--- src/rtl/mux_rr_sequencer.sv ---
// ---------------------------------------------------------------------------
// mux_rr_sequencer
//
// Upstream control stage for mux_param. It scans N_CH level-sensitive request
// lines round-robin, drives the mux select, captures the selected mux output
// into a holding register, and presents that word downstream with a
// valid/ready handshake. The served channel receives a one-cycle ack pulse so
// the requester can retire its word.
//
// Configuration macro:
//   MUX_SEQ_FIXED_PRIO_EN - when defined, the grant is always the lowest-index
//                           set request bit, and the round-robin pointer is
//                           held at 0.
//
// Ports:
//   clk        in   1      single clock, rising edge
//   rst_n      in   1      asynchronous active-low reset
//   req        in   N_CH   per-channel request, level-sensitive
//   ack        out  N_CH   one-hot, one-cycle pulse to the served channel
//   sel        out  SEL_W  select driven to mux_param.sel
//   mux_out    in   WIDTH  mux_param.out, a combinational function of sel
//   out_data   out  WIDTH  captured word
//   out_valid  out  1      out_data valid
//   out_ready  in   1      downstream accepts out_data
//   out_ch     out  SEL_W  channel index of out_data
// ---------------------------------------------------------------------------
module mux_rr_sequencer #(
  parameter int WIDTH = 8,
  parameter int N_CH  = 4
) (
  input  logic                       clk,
  input  logic                       rst_n,
  input  logic [N_CH-1:0]            req,
  output logic [N_CH-1:0]            ack,
  output logic [$clog2(N_CH)-1:0]    sel,
  input  logic [WIDTH-1:0]           mux_out,
  output logic [WIDTH-1:0]           out_data,
  output logic                       out_valid,
  input  logic                       out_ready,
  output logic [$clog2(N_CH)-1:0]    out_ch
);

  localparam int SEL_W = $clog2(N_CH);

  localparam logic [1:0] IDLE   = 2'd0;
  localparam logic [1:0] SELECT = 2'd1;
  localparam logic [1:0] HOLD   = 2'd2;

  logic [1:0]       state_r;
  logic [SEL_W-1:0] ptr_r;
  logic [SEL_W-1:0] sel_r;
  logic [SEL_W-1:0] out_ch_r;
  logic [WIDTH-1:0] out_data_r;
  logic             out_valid_r;
  logic [N_CH-1:0]  ack_r;
  logic [SEL_W-1:0] grant_s;

  // First set request bit at or above base, wrapping N_CH-1 -> 0. N_CH is a
  // power of two, so the SEL_W-bit addition wraps modulo N_CH by itself.
  function automatic logic [SEL_W-1:0] rr_pick(input logic [N_CH-1:0] r,
                                               input logic [SEL_W-1:0] base);
    logic [SEL_W-1:0] idx;
    logic             found;
    rr_pick = base;
    found   = 1'b0;
    for (int i = 0; i < N_CH; i++) begin
      idx = base + SEL_W'(i);
      if (!found && r[idx]) begin
        rr_pick = idx;
        found   = 1'b1;
      end else begin
        found   = found;
      end
    end
  endfunction

  // Grant search. With fixed priority the pointer never leaves 0, so the same
  // search yields the lowest-index set bit.
  always_comb begin
    grant_s = rr_pick(req, ptr_r);
  end

  // Sequencer FSM and all registered outputs.
  always_ff @(posedge clk or negedge rst_n) begin
    if (!rst_n) begin
      state_r     <= IDLE;
      ptr_r       <= {SEL_W{1'b0}};
      sel_r       <= {SEL_W{1'b0}};
      out_ch_r    <= {SEL_W{1'b0}};
      out_data_r  <= {WIDTH{1'b0}};
      out_valid_r <= 1'b0;
      ack_r       <= {N_CH{1'b0}};
    end else begin
      case (state_r)
        IDLE: begin
          ack_r <= {N_CH{1'b0}};
          if (|req) begin
            sel_r   <= grant_s;
            state_r <= SELECT;
          end else begin
            state_r <= IDLE;
          end
        end
        SELECT: begin
          // The mux has had the whole cycle to settle on sel_r.
          out_data_r  <= mux_out;
          out_ch_r    <= sel_r;
          out_valid_r <= 1'b1;
          ack_r       <= {{(N_CH-1){1'b0}}, 1'b1} << sel_r;
          state_r     <= HOLD;
        end
        HOLD: begin
          ack_r <= {N_CH{1'b0}};
          if (out_valid_r && out_ready) begin
            out_valid_r <= 1'b0;
`ifdef MUX_SEQ_FIXED_PRIO_EN
            ptr_r       <= {SEL_W{1'b0}};
`else
            ptr_r       <= out_ch_r + {{(SEL_W-1){1'b0}}, 1'b1};
`endif
            state_r     <= IDLE;
          end else begin
            state_r     <= HOLD;
          end
        end
        default: begin
          out_valid_r <= 1'b0;
          ack_r       <= {N_CH{1'b0}};
          state_r     <= IDLE;
        end
      endcase
    end
  end

  assign sel       = sel_r;
  assign out_ch    = out_ch_r;
  assign out_data  = out_data_r;
  assign out_valid = out_valid_r;
  assign ack       = ack_r;

endmodule

--- config.mk ---
export PLATFORM = ihp-sg13g2
export DESIGN_NAME = mux_rr_sequencer
export DESIGN_NICKNAME = d
export VERILOG_FILES = /design/src/rtl/mux_rr_sequencer.sv
export SDC_FILE = /design/constraint.sdc
export NUM_CORES = 1
export LEC_CHECK = 0
export BUFFER_PORTS_ARGS = -buffer_cell sg13g2_buf_2
export CAP_MARGIN = 30
export CORE_AREA = 17 17 80 83
export CTS_CLUSTER_SIZE = 7
export DETAILED_ROUTE_END_ITERATION = 8
export DIE_AREA = 0 0 97 100
export GPL_TIMING_DRIVEN = 0
export HOLD_SLACK_MARGIN = 0.05
export PLACE_DENSITY = 0.74
export SLEW_MARGIN = 15
export SYNTH_ARGS = -nofsm -noshare
export SYNTH_HDL_FRONTEND = slang
export SYNTH_SLANG_ARGS = --single-unit
--- constraint.sdc ---
create_clock -name clk -period 1.8 [get_ports clk]
set_input_delay 0.27 -clock clk [delete_from_list [all_inputs] [get_ports clk]]
set_output_delay 0.27 -clock clk [all_outputs]
set_load 0.01 [all_outputs]
==> flow_metrics.env, run 1 <==
export IMPL_status="finished clean"
export IMPL_drtPass1Iterations=4
export IMPL_antenna_found_initial=0
export IMPL_grt_pass1_wl_um=4896
export IMPL_clkTransAtPathRegs_ns=0.06
export IMPL_grt_usage=0.04825
export IMPL_cap_violations=0
export IMPL_dp_hpwl_um=2239
export IMPL_drtIter0Drc=38
export IMPL_final_common_cell="buf_2"
export IMPL_drv_fanout=0
export IMPL_period_needed_ns=1.055
export IMPL_cp_endpoint="out_data[6]"
export IMPL_fin_tns_setup_ns=0
export IMPL_wl_per_cell_um=24.81
export IMPL_fin_crit_sh=0.5862
export IMPL_cp_cell_sequence="nor2b_1 > buf_8 > buf_1 > mux2_1"
export IMPL_area_growth_pct=22.93
export IMPL_postCtsHoldBufs=0
export IMPL_synth_warnings=1
export IMPL_relSlewSlack=0.9074
export IMPL_nWellTaps=0
export IMPL_syn_area_per_cell_um2=21.63
export IMPL_finalPower_w=0.001654
export IMPL_grt_overflow=0
export IMPL_fin_skew_ns=0.002385
export IMPL_powerDensity_nw_per_um2=829.4
export IMPL_critPathArrivalTime_ns=1.14
export IMPL_ioPinCount=32
export IMPL_ys_top_cells_by_area="dfrbpq_1 63%, mux2_1 10%, o21ai_1 6.2%"
export IMPL_n_antenna_cell=0
export IMPL_crit_path_start_kind="flop"
export IMPL_drc=0
export IMPL_ys_ff_latch=21
export IMPL_portBuffers=31
export IMPL_synth_top_area_frac=0.6342
export IMPL_cts_sinks=21
export IMPL_clockBufferDepth=2
export IMPL_rrSetupSlack_ns=0.74
export IMPL_critPathCaptureType="flop"
export IMPL_wl_um=2928
export IMPL_wl_metal3_um=1333
export IMPL_num_vias=665
export IMPL_r2r_end="out_data[6]"
export IMPL_dieWidth_um=97
export IMPL_cts_tree="done"
export IMPL_gp_congestion=0.4696
export IMPL_critPathMaxFanout=8
export IMPL_viasPerCell=5.636
export IMPL_ys_types=19
export IMPL_final_layout_size_suffix_gt1_frac=0.3475
export IMPL_r2r_start="state_r[0]"
export IMPL_grt_pass1_vias=739
export IMPL_antenna_left=0
export IMPL_maxSlewViolCount=0
export IMPL_start_util=0.4298
export IMPL_cp_slowest_stage_delay_ns=0.25
export IMPL_cts_buffers=5
export IMPL_wl_metal4_um=27
export IMPL_synth_seq_area_share=0.6342
export IMPL_max_freq_mhz=947.7
export IMPL_layout_cells_most_common_list="36 x buf_2, 21 x dfrbpq_1, 11 x o21ai_1, 9 x mux2_1, 7 x inv_1"
export IMPL_holdPathStages=2
export IMPL_max_slew_worst_pin_slew_ns=0.2321
export IMPL_cts_resized=0
export IMPL_clockRootBuffer="buf_2"
export IMPL_final_nets=132
export IMPL_fp_dieH_um=100
export IMPL_yosys_area_top_type="dfrbpq_1"
export IMPL_hold_viol_final=0
export IMPL_dieArea_um2=9700
export IMPL_grt_max_degree=9
export IMPL_crit_path_start="state_r[0]"
export IMPL_ir_drop_uv=3527
export IMPL_cts_max_level=2
export IMPL_rsz0062_at_grt="no"
export IMPL_netlist_instances=75
export IMPL_crit_type="flop to flop"
export IMPL_reg2reg_depth=4
export IMPL_leakagePower_nw=122.4
export IMPL_min_path_type="primary input to flop"
export IMPL_clkLatencyLatePin_ns=0.19
export IMPL_syn_area_um2=1622
export IMPL_post_cts_setup_buffers=0
export IMPL_setup_viol=0
export IMPL_wl_metal2_um=1567
export IMPL_cp_required_ns=1.88
export IMPL_rows=16
export IMPL_highest_layer="Metal4"
export IMPL_critPathSlowestCell="dfrbpq_1"
export IMPL_core_um2=3774
export IMPL_syn_nets=90
[how the worst min path moves through the flow]
stage / from / slack [ns] / end
floorplan: sel[0] / 0.30 / ack[2]
global placement: sel[0] / 0.30 / ack[2]
detailed placement: sel[0] / 0.30 / ack[2]
CTS: mux_out[2] / 0.26 / out_data[2]
global route: mux_out[1] / 0.24 / out_data[1]
finish: mux_out[2] / 0.26 / out_data[2]
[flip-flops by register name, summed over array words and instances (netlist names)]
| signal | count |
|---|---|
| ack | 4 |
| out_ch | 2 |
| out_data | 8 |
| out_valid | 1 |
| ptr_r | 2 |
| sel | 2 |
| state_r | 2 |
[cell families (layout without fill, tap and decap cells)]
kind of cell    Yosys count  in the layout  synth area share
flops                    21             21            0.6342
buf+inv                   5             48           0.02796
compound gates           15             15           0.08723
xor+xnor                  1              1          0.008949
simple gates             24             24            0.1409
mux                       9              9            0.1007
[cells in the mapped netlist]
library cell	instances
a21o_1	1
a21oi_1	2
a22oi_1	1
and2_1	1
buf_8	1
dfrbpq_1	21
inv_1	4
mux2_1	9
nand2_1	3
nand2_2	1
nand2b_1	6
nor2_1	5
nor2b_1	2
nor2b_2	1
nor3_1	3
nor3_2	1
nor4_2	1
o21ai_1	11
xnor2_1	1
[critical path: cells and delay by family (launching register included)]
family        cells  cell delay [ns]
buf+inv           2             0.31
simple gates      1             0.16
mux               1             0.22
flops             1             0.25
[power by group]
part           switching, W  internal, W  total [W]
sequential         0.000103     0.000911    0.00101
combinational      0.000213     0.000266   0.000479
clock              0.000101    0.0000605   0.000162
total              0.000417      0.00124    0.00165
[area by class of cell]
class                           instances  area (um2)
Buffer                                  1       23.59
Fill cell                             211        1780
Multi-Input combinational cell         49       547.9
Sequential cell                        21        1029
Inverter                                4       21.77
Clock inverter                          3       16.33
Timing Repair Buffer                   35       310.3
Clock buffer                            5       45.36
[metrics by stage]
step | cell area, um2 | hold slack, ns | util | cells | setup slack, ns
after floorplan | 1622 | 0.2990 | - | 75 | 1.053
final | 1994 | 0.2627 | 0.5284 | 118 | 0.7448
after CTS | 1994 | 0.2568 | 0.5284 | 118 | 0.7289
after detailed placement | 1932 | 0.2975 | 0.5120 | 110 | 0.7544
after global placement | 1903 | 0.2996 | 0.5043 | 106 | 0.9383
after global routing | 1994 | 0.2429 | 0.5284 | 118 | 0.6562
[routing by layer]
metal	track usage	up-vias
Metal4	0	0
Metal5	0	-
Metal2	0.1279	299
Metal3	0.07330	8
Metal1	-	358
(Power assumes the default switching activity.)
==> inputs of run 2 (changes only) <==
--- a/config.mk
+++ b/config.mk
@@ -5,15 +5,16 @@
 export SDC_FILE = /design/constraint.sdc
 export NUM_CORES = 1
 export LEC_CHECK = 0
+export ABC_AREA = 1
 export BUFFER_PORTS_ARGS = -buffer_cell sg13g2_buf_2
 export CAP_MARGIN = 30
-export CORE_AREA = 17 17 80 83
+export CORE_MARGIN = 17
+export CORE_UTILIZATION = 47
 export CTS_CLUSTER_SIZE = 7
 export DETAILED_ROUTE_END_ITERATION = 8
-export DIE_AREA = 0 0 97 100
 export GPL_TIMING_DRIVEN = 0
 export HOLD_SLACK_MARGIN = 0.05
-export PLACE_DENSITY = 0.74
+export PLACE_DENSITY = 0.82
 export SLEW_MARGIN = 15
 export SYNTH_ARGS = -nofsm -noshare
 export SYNTH_HDL_FRONTEND = slang
==> constraint.sdc (replaced) <==
create_clock -name clk -period 0.8 [get_ports clk]
set_input_delay 0.12 -clock clk [delete_from_list [all_inputs] [get_ports clk]]
set_output_delay 0.12 -clock clk [all_outputs]
set_load 0.01 [all_outputs]
==> run 2 against run 1 <==
  * Synthesized cell count increased by 61%
  * Cell count up 47%
  * Via count increased by 50%
  * Clock skew grew 0.0028 ns
  * Register-to-register slack got worse by 1.1 ns
  * Combinational power rose to 4.6 times the previous value
  * The flow now finishes with violations (negative setup slack)
  * Wire length up 44%
  * Design area up 28%
  * Critical path depth increased by 7
  * Largest cell class unchanged
  * Area after synthesis grew 22%
==> flow_metrics.env, run 2 <==
export IMPL_drc=0
export IMPL_fin_crit_sh=1.408
export IMPL_crit_type="flop to flop"
export IMPL_crit_family="simple AND/OR/NAND/NOR gates"
export IMPL_reg2reg_depth=11
export IMPL_viasPerCell=5.757
export IMPL_grtUsagemetal3=0.08049
export IMPL_start_util=0.5107
export IMPL_syn_nets=136
export IMPL_core_um2=3890
export IMPL_holdPathEnd="out_data[3]"
export IMPL_ioPinCount=32
export IMPL_dieArea_um2=9804
export IMPL_rsz0062_at_grt="yes"
export IMPL_synth_seq_area_share=0.5178
export IMPL_critPathCaptureType="flop"
export IMPL_antenna_found_initial=0
export IMPL_grt_max_degree=9
export IMPL_top_usage_layer="Metal2"
export IMPL_worstHoldStart="mux_out[3]"
export IMPL_syn_area_um2=1987
export IMPL_num_vias=996
export IMPL_critPathSlowestCell="dfrbpq_2"
export IMPL_wl_per_cell_um=24.31
export IMPL_fin_area_um2=2547
export IMPL_clockBufferDepth=2
export IMPL_critPathBufInv=2
export IMPL_rows=16
export IMPL_crit_path_start_kind="flop"
export IMPL_grt_overflow=0
export IMPL_final_nets=187
export IMPL_largest_reg_flops=8
export IMPL_portBuffers=31
export IMPL_period_needed_ns=1.126
export IMPL_area_growth_pct=28.22
export IMPL_leakagePower_nw=104.4
export IMPL_hold_viol_final=0
export IMPL_yosysMostFrequentCell="nand2_1"
export IMPL_fin_ws_ns=-0.3262
export IMPL_cp_slowest_stage_delay_ns=0.23
export IMPL_dieWidth_um=99.02
export IMPL_final_layout_size_suffix_gt1_frac=0.3699
export IMPL_finalPower_w=0.004836
export IMPL_holdPathStages=2
export IMPL_clockRootBuffer="buf_2"
export IMPL_gp_congestion=0.5131
export IMPL_cap_violations=0
export IMPL_postCtsHoldBufs=0
export IMPL_r2r_end="sel[1]"
export IMPL_synth_top_area_frac=0.5178
export IMPL_nWellTaps=0
export IMPL_clkTransAtPathRegs_ns=0.07
export IMPL_critPathArrivalTime_ns=1.21
export IMPL_grtUsagemetal2=0.1890
export IMPL_place_area_um2=2313
export IMPL_ys_top_cells_by_area="dfrbpq_1 52%, nand2_1 14%, mux2_1 7.3%"
export IMPL_rrSetupSlack_ns=-0.33
export IMPL_maxSlewViolCount=0
export IMPL_max_freq_mhz=888.0
export IMPL_setup_viol=5
export IMPL_r2r_start="ptr_r[0]"
export IMPL_relSlewSlack=0.9085
export IMPL_clkLatencyLatePin_ns=0.19
export IMPL_min_path_type="primary input to flop"
export IMPL_grt_pass1_vias=987
export IMPL_grt_pass1_wl_um=6559
export IMPL_layout_cells_most_common_list="38 x buf_2, 36 x nand2_1, 20 x dfrbpq_1, 14 x inv_1, 10 x nand2_2"
export IMPL_syn_area_per_cell_um2=16.42
export IMPL_critPathMaxFanout=8
export IMPL_max_slew_worst_pin_slew_ns=0.2293
export IMPL_grt_usage=0.06390
export IMPL_powerDensity_nw_per_um2=1899
export IMPL_cts_max_level=2
export IMPL_ys_types=22
export IMPL_synth_warnings=1
export IMPL_wl_um=4206
export IMPL_cp_cell_sequence="buf_16 > buf_16 > xor2_1 > nand2_1 > nand2_2 > nand2_2 > nor2b_2 > nor2_2 > nand3_1 > nand3_1 > nand2_1"
export IMPL_drtPass1Iterations=5
export IMPL_n_antenna_cell=0
export IMPL_antenna_left=0
export IMPL_synth_ff_type="dfrbpq_1"
export IMPL_ys_ff_latch=21
export IMPL_netlist_instances=121
export IMPL_ir_drop_uv=15510
export IMPL_dp_hpwl_um=3131
export IMPL_yosys_area_top_type="dfrbpq_1"
export IMPL_status="finished with violations"
export IMPL_grt_util_metal4=0
export IMPL_finalNonFillerCells=173
export IMPL_dp_cells=158
export IMPL_fin_skew_ns=0.005151
export IMPL_cts_sinks=21
export IMPL_violations="negative setup slack"
export IMPL_drv_fanout=0
export IMPL_fp_dieH_um=99.02
export IMPL_cts_tree="done"
export IMPL_cts_buffers=5
export IMPL_cp_required_ns=0.88
export IMPL_drtIter0Drc=99
export IMPL_final_common_cell="buf_2"
export IMPL_ys_top_cells_by_count="39 x nand2_1, 21 x dfrbpq_1, 11 x inv_1, 8 x mux2_1, 8 x nand3_1"
export IMPL_fillerInstances=186
export IMPL_fin_tns_setup_ns=-0.6588
export IMPL_post_place_ws_ns=-0.4523
==> run 2: changes by cell type in the layout (fill, tap and decap cells not counted), sizes merged, moves of 2 or more <==
cell    previous run  this run
nand2              4        46
buf               41        52
inv                7        15
nand3              0         8
o21ai             11         4
nand2b             6         0
a21oi              2         0
nor2               5         7
nor3               4         2
==> run 2: how the worst max path moves through the flow <==
stage	from	endpoint	depth (start not counted)
2_1_floorplan	ptr_r[0]	sel[1]	11
3_3_place_gp	ptr_r[0]	sel[1]	10
3_5_place_dp	ptr_r[0]	sel[1]	12
4_1_cts	ptr_r[0]	sel[1]	12
5_1_grt	ptr_r[0]	sel[1]	11
6_report	ptr_r[0]	sel[1]	11
==> run 2: layout make-up <==
class	count	area (um2)	area share
Sequential cell	21	1031	0.4046
Clock buffer	5	45.36	0.01781
Buffer	3	92.53	0.03632
Multi-Input combinational cell	85	831.0	0.3262
Timing Repair Buffer	44	464.5	0.1823
Inverter	12	67.13	0.02635
Clock inverter	3	16.33	0.006410
==> run 2: metal layers <==
layer,up-vias,wire length (um)
Metal1,505,-
Metal2,455,2543
Metal3,36,1528
Metal4,0,133
Metal5,-,0
==> run 2: power breakdown <==
part	switching [W]	total [W]	internal (W)
logic	0.00103	0.00220	0.00117
registers	0.000220	0.00227	0.00205
clock network	0.000225	0.000361	0.000136
==> run 2: stage by stage <==
step / util / hold WS (ns)
2_1_floorplan: - / 0.2170
3_3_place_gp: 0.5835 / 0.2827
3_5_place_dp: 0.5947 / 0.2923
4_1_cts: 0.6418 / 0.1142
5_1_grt: 0.6549 / 0.09368
6_report: 0.6549 / 0.1169
==> run 2: logic make-up after synthesis <==
logic type	Yosys count	share of synthesized area
muxes	8	0.07306
and+or+nand+nor	68	0.2840
AOI/OAI and AO/OA	6	0.03012
DFF	21	0.5178
xor gates and xnor gates	3	0.02192
buffers and inverters	15	0.07306
==> run 2: worst reg2reg max path, delay by kind of cell (launching register included) <==
family / cells / stage delay [ns]
xor gates and xnor gates: 1 / 0.13
buffers and inverters: 2 / 0.16
DFF: 1 / 0.23
and+or+nand+nor: 8 / 0.50
==> run 2: timing repair <==
action,in CTS,in global routing
pin swaps,7,4
setup endpoints to repair,11,20
resized for setup,12,5
setup buffers,5,2
==> inputs of run 3 (changes only) <==
--- a/config.mk
+++ b/config.mk
@@ -9,12 +9,12 @@
 export BUFFER_PORTS_ARGS = -buffer_cell sg13g2_buf_2
 export CAP_MARGIN = 30
 export CORE_MARGIN = 17
-export CORE_UTILIZATION = 47
+export CORE_UTILIZATION = 45
 export CTS_CLUSTER_SIZE = 7
 export DETAILED_ROUTE_END_ITERATION = 8
 export GPL_TIMING_DRIVEN = 0
 export HOLD_SLACK_MARGIN = 0.05
-export PLACE_DENSITY = 0.82
+export PLACE_DENSITY = 0.79
 export SLEW_MARGIN = 15
 export SYNTH_ARGS = -nofsm -noshare
 export SYNTH_HDL_FRONTEND = slang
==> run 3 against run 2 <==
  * Sequential power is essentially flat
  * Wire length shrank 14%
  * Worst setup slack better by 0.0063 ns
  * Maximum frequency increased by 0.56%
  * Sequential share of layout area grew 0.91 points
  * Highest routed layer unchanged
  * First-iteration DRC count shrank 41%
  * Worst hold slack lost 0.0057 ns
  * The run still ends with negative setup slack unresolved
  * Combinational power shrank 8%
  * Total power shrank 4.0%
  * Via count is 7.8% lower
  * Global-route usage is 1.2 points lower
==> flow_metrics.env, run 3 (synthesized netlist as in run 2, its figures left out) <==
export IMPL_status="finished with violations"
export IMPL_violations="negative setup slack"
export IMPL_max_freq_mhz=893.0
export IMPL_period_needed_ns=1.120
export IMPL_ir_drop_uv=11920
export IMPL_leakagePower_nw=126.8
export IMPL_antenna_found_initial=0
export IMPL_cp_required_ns=0.88
export IMPL_fp_dieH_um=100.4
export IMPL_drtIter0Drc=58
export IMPL_hold_viol_final=0
export IMPL_fin_ws_ns=-0.3199
export IMPL_cap_violations=0
export IMPL_wl_um=3613
export IMPL_clkTransAtPathRegs_ns=0.06
export IMPL_grt_overflow=0
export IMPL_finalPower_w=0.004642
export IMPL_fillerInstances=223
export IMPL_dp_cells=158
export IMPL_hold_ws_ns=0.1112
export IMPL_layout_cells_most_common_list="37 x nand2_1, 37 x buf_2, 20 x dfrbpq_1, 14 x inv_1, 9 x nand2_2"
export IMPL_start_util=0.4702
export IMPL_wl_per_cell_um=21.13
export IMPL_core_um2=4226
export IMPL_maxSlewViolCount=0
export IMPL_critPathMaxFanout=8
export IMPL_num_vias=918
export IMPL_grt_usage=0.05183
export IMPL_dp_hpwl_um=2803
export IMPL_powerDensity_nw_per_um2=1863
export IMPL_finalNonFillerCells=171
export IMPL_antenna_left=0
export IMPL_rows=17
export IMPL_rsz0062_at_grt="yes"
export IMPL_fin_tns_setup_ns=-0.6108
export IMPL_clockBufferDepth=2
export IMPL_grt_pass1_vias=918
export IMPL_dieWidth_um=100.4
export IMPL_fin_crit_sh=1.400
export IMPL_crit_type="flop to flop"
export IMPL_cts_buffers=5
export IMPL_final_nets=185
export IMPL_ioPinCount=32
export IMPL_max_slew_worst_pin_slew_ns=0.2334
export IMPL_n_antenna_cell=0
export IMPL_drc=0
export IMPL_dieArea_um2=10090
export IMPL_seqCellArea_um2=1031
export IMPL_grt_pass1_wl_um=5601
export IMPL_fin_skew_ns=0.006189
export IMPL_clockRootBuffer="buf_2"
export IMPL_area_growth_pct=25.39
export IMPL_relSlewSlack=0.9069
export IMPL_critPathArrivalTime_ns=1.20
export IMPL_cts_sinks=21
export IMPL_viasPerCell=5.368
export IMPL_nWellTaps=0
export IMPL_post_route_util=0.5895
export IMPL_critPathCaptureType="flop"
export IMPL_largest_reg_flops=8
export IMPL_clkLatencyLatePin_ns=0.19
export IMPL_cts_max_level=2
export IMPL_portBuffers=31
export IMPL_cts_tree="done"
export IMPL_min_path_type="primary input to flop"
export IMPL_drtPass1Iterations=4
export IMPL_grt_max_degree=9
export IMPL_drv_fanout=0
export IMPL_final_layout_size_suffix_gt1_frac=0.3450
export IMPL_crit_path_start_kind="flop"
export IMPL_multiInputGateArea_um2=823.7
export IMPL_setup_viol=2
export IMPL_gp_congestion=0.4603
[run 3: critical path, stage by stage, from the launching register on]
cell and delay [ns]:
dfrbpq_2 0.22, buf_16 0.08, buf_16 0.07, xnor2_1 0.11, nand2_1 0.06, nand2_2 0.06
nor2_2 0.08, nand3_1 0.14, nand3_1 0.07, nand3_1 0.07, nand2_1 0.04
[run 3: report_power, final]
part           internal (W)  switching (W)
Combinational       0.00107       0.000958
Clock              0.000136       0.000219
Sequential          0.00205       0.000204
[run 3: timing repair]
action / in CTS / in global routing
hold buffers: 0 / 0
endpoints found under the hold margin: 0 / 0
resized for setup: 9 / 4
setup endpoints to repair: 10 / 11
setup buffers: 5 / 2
pin swaps: 9 / 5
[run 3: layout make-up]
| type | instances | area share |
|---|---|---|
| plain buffers | 2 | 0.02768 |
| flip-flops and latches | 21 | 0.4137 |
| multi-input cells | 85 | 0.3307 |
| clock buffers | 5 | 0.01821 |
| clock inverters | 3 | 0.006555 |
| inverters | 12 | 0.02695 |
| repair buffers | 43 | 0.1763 |
[run 3: metrics by stage]
stage | setup WS, ns | cell area [um2]
finish | -0.3199 | 2491
global placement | -0.1717 | 2270
detailed placement | -0.4305 | 2313
floorplan | -0.1168 | 1989
CTS | -0.2813 | 2459
global route | -0.4279 | 2491
[run 3: routing by layer]
layer,routed length [um],vias to the layer above,GRT usage
Metal1,-,497,-
Metal2,2251,403,0.1460
Metal3,1266,18,0.06938
Metal4,94,0,0.001993
Metal5,0,-,0
[run 3: path summary, 6_finish.rpt]
kind                             from          end  slack, ns  depth (start not counted)
setup / recovery             ptr_r[0]       sel[1]      -0.32                         10
hold / removal             mux_out[3]  out_data[3]       0.11                          2
setup reg to reg             ptr_r[0]       sel[1]      -0.32                         10
hold reg to reg            state_r[0]   state_r[0]       0.31                          1
max in group asynchronous       rst_n  out_data[1]       0.21                          3
min in group asynchronous       rst_n  out_data[3]       0.30                          2
